[config.mk]
export PLATFORM = asap7
export DESIGN_NAME = fetch_unit
export DESIGN_NICKNAME = d
export VERILOG_FILES = /design/src/rtl/riscv_pkg.sv /design/src/rtl/next_pc_sel.sv /design/src/rtl/fetch_unit.sv
export SDC_FILE = /design/constraint.sdc
export NUM_CORES = 1
export LEC_CHECK = 0
export ABC_CLOCK_PERIOD_IN_PS = 480
export BUFFER_PORTS_ARGS = -buffer_cell BUFx2_ASAP7_75t_R
export CORE_MARGIN = 2
export CORE_UTILIZATION = 40
export CORNER = BC
export CTS_CLUSTER_DIAMETER = 25
export CTS_CLUSTER_SIZE = 30
export DETAILED_ROUTE_END_ITERATION = 10
export HOLD_SLACK_MARGIN = 2.0
export PLACE_DENSITY_LB_ADDON = 0.12
export SYNTH_ARGS = -nofsm -noshare
export SYNTH_HDL_FRONTEND = slang
export SYNTH_HIERARCHICAL = 1
export SYNTH_MINIMUM_KEEP_SIZE = 0
export SYNTH_SLANG_ARGS = --single-unit
[constraint.sdc]
# times in ps, capacitances in fF
create_clock -name clk -period 480 [get_ports clk]
set_input_delay 72 -clock clk [delete_from_list [all_inputs] [get_ports clk]]
set_output_delay 72 -clock clk [all_outputs]
set_load 1 [all_outputs]
[src/rtl/riscv_pkg.sv]
// Shared definitions for the core front end: fetch states, instruction
// field positions and architectural constants.
package riscv_pkg;

    typedef enum logic [1:0] {
        F_REQ  = 2'd0,
        F_WAIT = 2'd1,
        F_HOLD = 2'd2,
        F_HALT = 2'd3
    } fetch_state_e;

    localparam logic [31:0] DEF_RESET_PC  = 32'h0000_0000;
    localparam logic [31:0] DEF_NOP_INSTR = 32'h0000_0013;

    localparam int OP_LSB  = 0;
    localparam int RD_LSB  = 7;
    localparam int F3_LSB  = 12;
    localparam int RS1_LSB = 15;
    localparam int RS2_LSB = 20;
    localparam int F7_BIT  = 30;

endpackage

[src/rtl/next_pc_sel.sv]
// Next-PC priority mux (redirect > branch > sequential) with alignment check.
module next_pc_sel (
    input  logic        flush,
    input  logic [31:0] flush_pc,
    input  logic        pc_src,
    input  logic [31:0] pc_target,
    input  logic [31:0] pc_cur,
    output logic [31:0] next_pc,
    output logic        misaligned
);

    always_comb begin
        next_pc = pc_cur + 32'd4;
        if (flush)
            next_pc = flush_pc;
        else if (pc_src)
            next_pc = pc_target;
        misaligned = (next_pc[1:0] != 2'b00);
    end

endmodule

[src/rtl/fetch_unit.sv]
// Front end: owns the PC, fetches over a req/rvalid handshake and holds one
// instruction plus its decoded fields until the core accepts it.
module fetch_unit
    import riscv_pkg::*;
#(
    parameter logic [31:0] RESET_PC  = DEF_RESET_PC,
    parameter logic [31:0] NOP_INSTR = DEF_NOP_INSTR
) (
    input  logic        clk,
    input  logic        rst,
    output logic        imem_req,
    output logic [31:0] imem_addr,
    input  logic        imem_rvalid,
    input  logic [31:0] imem_rdata,
    output logic        instr_valid,
    input  logic        instr_ready,
    output logic [31:0] instr,
    output logic [31:0] pc_out,
    output logic [6:0]  op,
    output logic [2:0]  funct3,
    output logic        funct7,
    output logic [4:0]  rs1,
    output logic [4:0]  rs2,
    output logic [4:0]  rd,
    input  logic        pc_src,
    input  logic [31:0] pc_target,
    input  logic        flush,
    input  logic [31:0] flush_pc,
    output logic        misalign_err
);

    fetch_state_e state;
    logic [31:0]  pc;
    logic         drop;
    logic [31:0]  next_pc;
    logic         misaligned;

    next_pc_sel u_next_pc_sel (
        .flush      (flush),
        .flush_pc   (flush_pc),
        .pc_src     (pc_src),
        .pc_target  (pc_target),
        .pc_cur     (pc_out),
        .next_pc    (next_pc),
        .misaligned (misaligned)
    );

    assign imem_addr = pc;
    assign op        = instr[OP_LSB +: 7];
    assign rd        = instr[RD_LSB +: 5];
    assign funct3    = instr[F3_LSB +: 3];
    assign rs1       = instr[RS1_LSB +: 5];
    assign rs2       = instr[RS2_LSB +: 5];
    assign funct7    = instr[F7_BIT];

    always_ff @(posedge clk or posedge rst) begin
        if (rst) begin
            state        <= F_REQ;
            pc           <= RESET_PC;
            imem_req     <= 1'b0;
            instr_valid  <= 1'b0;
            instr        <= NOP_INSTR;
            pc_out       <= RESET_PC;
            drop         <= 1'b0;
            misalign_err <= 1'b0;
        end else if (flush) begin
            pc           <= next_pc;
            instr_valid  <= 1'b0;
            instr        <= NOP_INSTR;
            misalign_err <= misaligned;
            if (misaligned) begin
                state    <= F_HALT;
                imem_req <= 1'b0;
                drop     <= 1'b0;
            end else if (state == F_WAIT && !imem_rvalid) begin
                // Response still in flight: swallow it when it lands.
                drop     <= 1'b1;
                imem_req <= 1'b0;
            end else begin
                state    <= F_REQ;
                imem_req <= 1'b1;
                drop     <= 1'b0;
            end
        end else begin
            unique case (state)
                F_REQ: begin
                    // Out of reset the request pulse is raised one cycle late.
                    if (imem_req) begin
                        imem_req <= 1'b0;
                        state    <= F_WAIT;
                    end else begin
                        imem_req <= 1'b1;
                    end
                end
                F_WAIT: begin
                    if (imem_rvalid) begin
                        if (drop) begin
                            drop     <= 1'b0;
                            state    <= F_REQ;
                            imem_req <= 1'b1;
                        end else begin
                            instr       <= imem_rdata;
                            pc_out      <= pc;
                            instr_valid <= 1'b1;
                            state       <= F_HOLD;
                        end
                    end
                end
                F_HOLD: begin
                    if (instr_valid && instr_ready) begin
                        instr_valid <= 1'b0;
                        instr       <= NOP_INSTR;
                        if (misaligned) begin
                            misalign_err <= 1'b1;
                            state        <= F_HALT;
                        end else begin
                            pc       <= next_pc;
                            state    <= F_REQ;
                            imem_req <= 1'b1;
                        end
                    end
                end
                F_HALT: begin
                    imem_req <= 1'b0;
                end
            endcase
        end
    end

endmodule

==> flow_metrics.env, run 1 <==
export IMPL_status="finished clean"
export IMPL_start_kind="input port"
export IMPL_syn_to_final_growth_pct=24.5
export IMPL_hold_viol=0
export IMPL_fin_cells=1009
export IMPL_netlist_top_cells_area="DFFASRHQNx1 (45%), AO21x1 (8.0%), INVx1 (5.6%), OA21x2 (4.9%), BUFx2 (4.6%)"
export IMPL_place_hpwl_mm=1.95
export IMPL_setup_violations=0
export IMPL_clock_latency_ps=51
export IMPL_worst_pin_slew_ps=203
export IMPL_die_y_um=18.7
export IMPL_layout_drive_gt1_share_pct=41.4
export IMPL_htreeDepth=3
export IMPL_worstPathMaxFanout=28
export IMPL_viasPerCell=6.96
export IMPL_synth_distinct_cells=42
export IMPL_cts_sinks=102
export IMPL_cts_setup_buffers=0
export IMPL_coreArea_um2=209
export IMPL_required_ps=517
export IMPL_io_buffers=226
export IMPL_yosysTopAreaCell="DFFASRHQNx1"
export IMPL_grt_pass1_vias=6615
export IMPL_synth_top_area_share_pct=45.0
export IMPL_r2r_slack_ps=217
export IMPL_cts_hold_buf=0
export IMPL_globalplace_congestion=0.573
export IMPL_clockBufferDepth=2
export IMPL_finalCriticalPeriod_ps=325
export IMPL_fp_row_count=53
export IMPL_finClkSkew_ps=4.65
export IMPL_yosysWarnings=33
export IMPL_reg2reg_to="imem_addr[22]"
export IMPL_cts_tree="built"
export IMPL_grt_pass1_wl_mm=3.74
export IMPL_antenna_left=0
export IMPL_power_density_nw_per_um2=13300
export IMPL_hold_depth=2
export IMPL_whs_ps=31.9
export IMPL_synth_area_um2=86.0
export IMPL_ys_ff_latch=102
export IMPL_max_slew_margin_pct=36.6
export IMPL_n_antenna_cell=0
export IMPL_ios=227
export IMPL_max_freq_mhz=3080
export IMPL_hold_class="in -> reg"
export IMPL_syn_inst=620
export IMPL_arrival_ps=361
export IMPL_post_drt_wl_per_cell_um=2.51
export IMPL_wl_mm=2.54
export IMPL_cap_viol_max_count=0
export IMPL_dr_pass1_iters=4
export IMPL_start_util_pct=41.2
export IMPL_tns_ps=0
export IMPL_wl_m3_mm=1.14
export IMPL_dr_first_iter_drc_count=169
export IMPL_timing_rr_start="pc_out[1]"
export IMPL_wl_m2_um=889
export IMPL_cts_made_buffers=9
export IMPL_clock_root_buffer="BUFx4"
export IMPL_place_inst=993
export IMPL_finalNetCount=1000
export IMPL_drv_slew=0
export IMPL_die_x_um=18.7
export IMPL_synth_avg_cell_area_um2=0.139
export IMPL_grt_max_degree=64
export IMPL_cts_resized=0
export IMPL_clk_pin_slew_ps=25
export IMPL_seq_area_frac_synth_pct=45.0
export IMPL_p_leak_uw=0.0500
export IMPL_crit_start="pc_src"
export IMPL_die_area_um2=348
export IMPL_vdd_ir_drop_worst_uv=2790
export IMPL_drcViolationCount=0
export IMPL_min_to="instr[26]"
export IMPL_route_m4_wl_um=315
export IMPL_grt_util_all_layers_pct=8.53
export IMPL_worstSetupPathType="in -> reg"
export IMPL_via_count=7025
export IMPL_crit_path_end_kind="flip-flop"
export IMPL_period_share_pct=67.6
export IMPL_fin_util_pct=51.3
export IMPL_hold_start="imem_rdata[26]"
export IMPL_rsz0062_at_grt="no"
export IMPL_gr_total_overflow=0
export IMPL_worstRegToRegCells=9
-- metrics by stage --
| stage | setup WS [ps] | instance area [µm²] | power [µW] |
|---|---|---|---|
| finish | 155 | 107 | 1430 |
| detailed placement | 114 | 105 | 1250 |
| floorplan | 139 | 90.4 | 1080 |
| global route | 148 | 107 | 1480 |
| CTS | 169 | 107 | 1440 |
| global placement | 121 | 105 | 1240 |
-- synthesized netlist by cell type --
library cell,count
AO21x2,2
OA211x2,7
OR3x1,7
AO21x1,79
AOI22x1,3
INVx1,110
DFFASRHQNx1,102
AND4x2,7
AND5x1,7
XNOR2x1,1
INVx4,1
OA222x2,3
NOR2x1,34
OAI22x1,2
BUFx4f,4
INVx6,1
AND4x1,16
AND3x1,11
AND2x2,13
XOR2x2,13
AO222x2,13
OAI21x1,3
OA22x2,2
AOI21x1,8
AND3x2,2
AO32x2,4
AO211x2,1
TIEHIx1,1
AO221x2,1
OA21x2,41
NAND2x1,13
BUFx2,54
AO32x1,26
OR2x2,2
XNOR2x2,8
AND5x2,1
INVx3,1
XOR2x1,5
AO22x1,1
BUFx6f,7
OR5x1,1
BUFx3,2
-- layout by cell type, fill, tap and decap left out, types with 4 or more instances in the layout --
| cell | count |
|---|---|
| XNOR2x2 | 8 |
| XOR2x1 | 5 |
| AND4x2 | 7 |
| AND5x1 | 7 |
| AOI21x1 | 8 |
| AO21x1 | 78 |
| NOR2x1 | 34 |
| DFFASRHQNx1 | 102 |
| OR3x1 | 7 |
| AND3x1 | 11 |
| AO32x2 | 4 |
| OA21x2 | 41 |
| TIEHIx1 | 102 |
| AND4x1 | 16 |
| NAND2x1 | 13 |
| AO32x1 | 26 |
| AO222x2 | 13 |
| BUFx2 | 226 |
| OA211x2 | 7 |
| XOR2x2 | 13 |
| INVx1 | 109 |
| BUFx3 | 6 |
| AND2x2 | 13 |
| BUFx4 | 9 |
-- worst max-delay path, cell delays in order --
cell and delay (ps):
BUFx2 24, INVx1 48, AO21x1 30, AO21x1 17
OR2x2 22, INVx1 13, AO21x2 48, BUFx3 41
AO21x1 19
-- report_power, final --
part | switching (µW) | leakage [µW] | internal [µW]
logic | 385 | 0.0371 | 385
registers | 50.9 | 0.0116 | 413
clock network | 123 | 0.00140 | 70.0
-- how the worst max path moves through the flow --
stage                         end  slack, ps  cells after the start
floorplan                instr[0]        139                      1
global placement     imem_addr[5]        121                      9
detailed placement   imem_addr[4]        114                     10
CTS                  imem_addr[0]        169                      9
global route        imem_addr[31]        148                     10
finish              imem_addr[10]        155                      9
-- per-layer routing --
metal | vias up | GRT usage [%] | part of all wire (%)
M7 | - | 0 | 0
M6 | 0 | 0 | 0
M5 | 2 | 4.07 | 7.5
M4 | 147 | 3.94 | 12
M3 | 546 | 16.4 | 45
M2 | 3790 | 17.7 | 35
M1 | 2540 | - | -
-- area by class of cell --
class | instances | area, µm²
Fill cell | 1147 | 102
Timing Repair Buffer | 233 | 17.1
Sequential cell | 102 | 38.7
Clock buffer | 10 | 1.15
Tap cell | 106 | 3.09
Inverter | 113 | 5.10
Multi-Input combinational cell | 337 | 36.6
Tie cell | 102 | 4.46
Clock inverter | 6 | 0.831
-- registers in the layout, summed over array words and instances (netlist names) --
register,cells
instr,32
misalign_err,1
drop,1
imem_req,1
instr_valid,1
state,2
pc_out,32
imem_addr,32
-- cell families (layout without fill, tap and decap cells) --
| logic type | after synthesis | in the layout | synth area share [%] |
|---|---|---|---|
| compound gates | 196 | 196 | 24.8 |
| buf+inv | 180 | 362 | 12.4 |
| simple gates | 114 | 114 | 12.6 |
| xor+xnor | 27 | 27 | 5.14 |
| flops | 102 | 102 | 45.0 |
| other cells | 1 | 102 | 0.0509 |
Note: power is estimated with default switching activity, not from simulation.
==> run 2, diff against run 1 <==
Settings changed: ABC_CLOCK_PERIOD_IN_PS 480 to 310.
Clock period 480 ps to 310 ps, I/O delays scaled along.
==> flow_metrics.env, run 2 (synthesized netlist as in run 1, its figures left out) <==
export IMPL_hold_start="imem_rdata[27]"
export IMPL_die_y_um=18.7
export IMPL_drv_slew=0
export IMPL_hold_depth=2
export IMPL_htreeDepth=3
export IMPL_via_count=7123
export IMPL_period_share_pct=84.4
export IMPL_cts_sinks=102
export IMPL_io_buffers=226
export IMPL_cts_hold_buf=0
export IMPL_cts_setup_buffers=0
export IMPL_arrival_ps=306
export IMPL_rsz0062_at_grt="no"
export IMPL_cpPeakStageDelay_ps=73
export IMPL_cp_num_buf_inv=1
export IMPL_post_drt_wl_per_cell_um=2.47
export IMPL_grt_pass1_wl_mm=3.70
export IMPL_worstSetupPathType="reg -> reg"
export IMPL_globalplace_congestion=0.567
export IMPL_finalNetCount=1005
export IMPL_worstRegToRegCells=5
export IMPL_drcViolationCount=0
export IMPL_cts_made_buffers=9
export IMPL_viasPerCell=7.02
export IMPL_timing_rr_start="state[0]"
export IMPL_r2r_slack_ps=48
export IMPL_fin_util_pct=51.6
export IMPL_ios=227
export IMPL_grt_max_degree=64
export IMPL_clk_pin_slew_ps=24
export IMPL_hold_class="in -> reg"
export IMPL_grt_pass1_vias=6631
export IMPL_antenna_left=0
export IMPL_crit_path_end_kind="flip-flop"
export IMPL_place_hpwl_mm=1.93
export IMPL_p_leak_uw=0.0505
export IMPL_power_density_nw_per_um2=20400
export IMPL_max_slew_margin_pct=51.9
export IMPL_clockBufferDepth=2
export IMPL_n_antenna_cell=0
export IMPL_die_x_um=18.7
export IMPL_fp_row_count=53
export IMPL_wl_m2_um=872
export IMPL_min_to="instr[27]"
export IMPL_required_ps=354
export IMPL_wl_mm=2.51
export IMPL_start_kind="flip-flop"
export IMPL_finalCriticalPeriod_ps=262
export IMPL_grt_util_all_layers_pct=8.38
export IMPL_cts_tree="built"
export IMPL_crit_chain="INVx6 > AO211x2 > AO21x2 > OAI21x1 > AO32x2"
export IMPL_layout_common_cells="BUFx2 (226), INVx1 (109), DFFASRHQNx1 (102), TIEHIx1 (102), AO21x1 (78)"
export IMPL_max_freq_mhz=3820
export IMPL_crit_slowest_cell="DFFASRHQNx1"
export IMPL_dr_first_iter_drc_count=199
export IMPL_hold_viol=0
export IMPL_finClkSkew_ps=4.68
export IMPL_path_delay_family="compound AO/OA/AOI/OAI gates"
export IMPL_cap_viol_max_count=0
export IMPL_fin_total_pwr_uw=2190
export IMPL_worst_pin_slew_ps=154
export IMPL_worstPathMaxFanout=32
export IMPL_syn_to_final_growth_pct=25.1
export IMPL_vdd_ir_drop_worst_uv=5030
export IMPL_clock_root_buffer="BUFx4"
export IMPL_layout_commonest_cell="BUFx2"
export IMPL_reg2reg_to="instr[17]"
export IMPL_gr_total_overflow=0
export IMPL_setup_violations=0
export IMPL_cts_resized=0
export IMPL_wl_m3_mm=1.10
export IMPL_die_area_um2=348
export IMPL_layout_drive_gt1_share_pct=41.7
export IMPL_route_m4_wl_um=323
export IMPL_status="finished clean"
export IMPL_clock_latency_ps=51
export IMPL_dr_pass1_iters=4
export IMPL_coreArea_um2=209
export IMPL_tns_ps=0
export IMPL_start_util_pct=41.2
==> run 2: area by class of cell <==
| type | count | area [µm²] |
|---|---|---|
| tie cells | 102 | 4.46 |
| clock buffers | 9 | 0.919 |
| well taps | 106 | 3.09 |
| inverters | 113 | 5.10 |
| multi-input cells | 337 | 36.6 |
| fillers | 1140 | 101 |
| repair buffers | 238 | 17.8 |
| flip-flops and latches | 102 | 38.7 |
| clock inverters | 7 | 0.889 |
==> run 2: worst max path at each step <==
stage                     startpoint  cells after the start             to
final                       state[0]                      5      instr[17]
after floorplan            pc_out[2]                      8  imem_addr[30]
after detailed placement      pc_src                      9  imem_addr[12]
after CTS                  pc_out[2]                      7  imem_addr[31]
after global placement        pc_src                      9  imem_addr[12]
after global routing        state[0]                      5      instr[17]
==> run 2: layer usage <==
layer	share of wire, %	global-route usage (%)	up-vias
M1	-	-	2550
M2	35	17.5	3887
M3	44	15.7	548
M4	13	3.82	138
M5	8.5	4.37	0
M6	0	0	0
M7	0	0	-
==> run 2: worst reg2reg max path: stages (launching register included) <==
cell and delay (ps):
DFFASRHQNx1 73, INVx6 17, AO211x2 21, AO21x2 26, OAI21x1 55, AO32x2 64
==> run 2: per-stage QoR <==
step / setup slack (ps) / std cells / instance area, µm² / hold slack [ps]
after floorplan: 80.7 / 721 / 90.4 / 37.1
after global placement: 48.3 / 998 / 106 / 38.7
after detailed placement: 43.6 / 998 / 106 / 38.6
after CTS: 53.0 / 1014 / 108 / 4.85
after global routing: 42.7 / 1014 / 108 / 3.19
final: 48.3 / 1014 / 108 / 6.57
==> run 2: power by group <==
group | switching (µW) | total, µW | internal, µW
combinational | 598 | 1200 | 599
clock | 187 | 276 | 88.1
sequential | 77.4 | 717 | 640
==> run 3, diff against run 2 <==
Settings changed: ABC_AREA set to 1, ABC_CLOCK_PERIOD_IN_PS 310 to 210.
Clock period 310 ps to 210 ps, I/O delays scaled along.
==> flow_metrics.env, run 3 <==
export IMPL_status="finished clean"
export IMPL_dr_first_iter_drc_count=130
export IMPL_synth_area_um2=105
export IMPL_place_area_um2=130
export IMPL_clk_pin_slew_ps=24
export IMPL_cts_sinks=102
export IMPL_nFillCells=1493
export IMPL_arrival_ps=248
export IMPL_seq_area_frac_synth_pct=36.7
export IMPL_p_leak_uw=0.0711
export IMPL_min_to="imem_addr[24]"
export IMPL_yosysTopAreaCell="DFFASRHQNx1"
export IMPL_globalplace_congestion=0.563
export IMPL_async_reset_ff_share_pct=100
export IMPL_layout_common_cells="BUFx2 (299), INVx1 (156), OAI21x1 (119)"
export IMPL_multi_input_area_um2=52.5
export IMPL_setup_violations=0
export IMPL_netlist_top_cells_area="DFFASRHQNx1 (37%), OAI21x1 (13%), NAND2x1 (9.8%), INVx1 (7.2%), NOR2x1 (6.9%)"
export IMPL_place_hpwl_mm=2.19
export IMPL_hold_start="flush_pc[24]"
export IMPL_synth_top_area_share_pct=36.7
export IMPL_die_area_um2=409
export IMPL_yosysWarnings=33
export IMPL_ys_ff_latch=102
export IMPL_cts_made_buffers=9
export IMPL_hold_depth=4
export IMPL_htreeDepth=3
export IMPL_tns_ps=0
export IMPL_post_drt_wl_per_cell_um=2.01
export IMPL_hold_viol=0
export IMPL_synth_ff_type="DFFASRHQNx1"
export IMPL_worst_pin_slew_ps=128
export IMPL_dr_pass1_iters=3
export IMPL_worstRegToRegCells=9
export IMPL_route_m4_wl_um=292
export IMPL_antenna_left=0
export IMPL_hold_class="in -> reg"
export IMPL_layout_drive_gt1_share_pct=41.5
export IMPL_drv_slew=0
export IMPL_coreArea_um2=257
export IMPL_wl_m2_mm=1.14
export IMPL_grt_max_degree=58
export IMPL_synth_avg_cell_area_um2=0.124
export IMPL_vdd_ir_drop_worst_uv=9130
export IMPL_max_slew_margin_pct=60.1
export IMPL_crit_path_end_kind="flip-flop"
export IMPL_cts_tree="built"
export IMPL_fp_row_count=59
export IMPL_clock_root_buffer="BUFx4"
export IMPL_clockBufferDepth=2
export IMPL_syn_inst=847
export IMPL_stdcell_area_um2=139
export IMPL_synth_distinct_cells=36
export IMPL_io_buffers=226
export IMPL_viasPerCell=6.12
export IMPL_seq_area_um2=38.7
export IMPL_netlist_top_cells_count="INVx1 (174), OAI21x1 (119), NAND2x1 (118), DFFASRHQNx1 (102), NOR2x1 (83)"
export IMPL_finalCriticalPeriod_ps=210
export IMPL_die_x_um=20.2
export IMPL_start_kind="flip-flop"
export IMPL_syn_to_final_growth_pct=31.6
export IMPL_cap_viol_max_count=0
export IMPL_reg2reg_to="imem_addr[18]"
export IMPL_finalNetCount=1369
export IMPL_worstPathMaxFanout=4
export IMPL_period_share_pct=99.8
export IMPL_worstSetupPathType="reg -> reg"
export IMPL_grt_util_all_layers_pct=8.18
export IMPL_max_freq_mhz=4770
export IMPL_clock_latency_ps=52
export IMPL_required_ps=248
export IMPL_start_util_pct=41.0
export IMPL_gr_total_overflow=0
export IMPL_top_layer="M5"
export IMPL_wl_mm=2.79
export IMPL_grt_pass1_wl_mm=4.29
export IMPL_die_y_um=20.2
export IMPL_wl_m3_mm=1.20
export IMPL_n_antenna_cell=0
export IMPL_drcViolationCount=0
export IMPL_yosysMostFrequentCell="INVx1"
export IMPL_layout_commonest_cell="BUFx2"
export IMPL_grt_pass1_vias=7892
export IMPL_power_density_nw_per_um2=30300
export IMPL_via_count=8505
export IMPL_finClkSkew_ps=4.96
export IMPL_r2r_slack_ps=0.4
export IMPL_ios=227
export IMPL_rsz0062_at_grt="yes"
export IMPL_timing_rr_start="pc_out[3]"
-- run 3: stage by stage --
step                      instances  hold WS, ps  power (µW)  util (%)  worst slack [ps]
after floorplan                 948         32.1        2990         -              1.99
after global placement         1291         39.1        3700      50.5              1.64
after detailed placement       1291         39.4        3710      50.5             -1.31
after CTS                      1379         2.36        4170      53.3             -3.49
after global routing           1389         2.74        4400      53.9             -5.91
final                          1389         4.69        4210      53.9             0.385
-- run 3: cells by family (layout without fill, tap and decap cells) --
family,count (synthesis),in the layout,share of synthesized area (%)
simple gates,244,244,22.3
compound gates,246,246,26.0
flops,102,102,36.7
xor+xnor,7,7,1.08
other cells,1,102,0.0415
buf+inv,247,570,14.0
-- run 3: repair_timing --
action / in CTS / in global routing
hold endpoints to repair: 42 / 0
endpoints found under the setup margin: 6 / 29
pin swaps: 2 / 16
gates resized for setup: 5 / 20
hold buffers: 73 / 0
setup buffers: 0 / 10
-- run 3: how the worst max path moves through the flow --
stage,start,slack [ps],to,depth (start not counted)
after floorplan,pc_src,2,imem_addr[11],12
after global placement,pc_out[15],2,imem_addr[18],9
after detailed placement,pc_out[7],-1,imem_addr[12],9
after CTS,pc_out[12],-3,imem_addr[15],9
after global routing,pc_out[2],-6,imem_addr[18],9
final,pc_out[3],0.4,imem_addr[18],9
-- run 3: where the power goes --
part	switching (µW)	total, µW	internal [µW]
logic	1360	2560	1190
registers	186	1230	1040
clock network	263	423	160
-- run 3: critical path, stage by stage (launching register included) --
cell and delay, ps:
DFFASRHQNx1 48, INVx2 10, NAND2x2 15, NOR2x2 17, NAND2x2 21, NOR2x2 18, XOR2x2 28, NOR2x1 8
OAI21x1 12, OA21x2 17
-- run 3: metal layers --
metal / vias up / global-route usage (%)
M1: 3307 / -
M2: 4597 / 19.2
M3: 466 / 14.7
M4: 135 / 3.37
M5: 0 / 2.99
M6: 0 / 0
M7: - / 0
-- run 3: final cells by class --
class,count,area share (%)
tie,102,3.22
multi-input combinational,497,37.9
inverter,180,6.05
timing repair buffer,375,21.3
sequential,102,27.9
clock inverter,4,0.263
clock buffer,11,0.915
tap,118,2.48
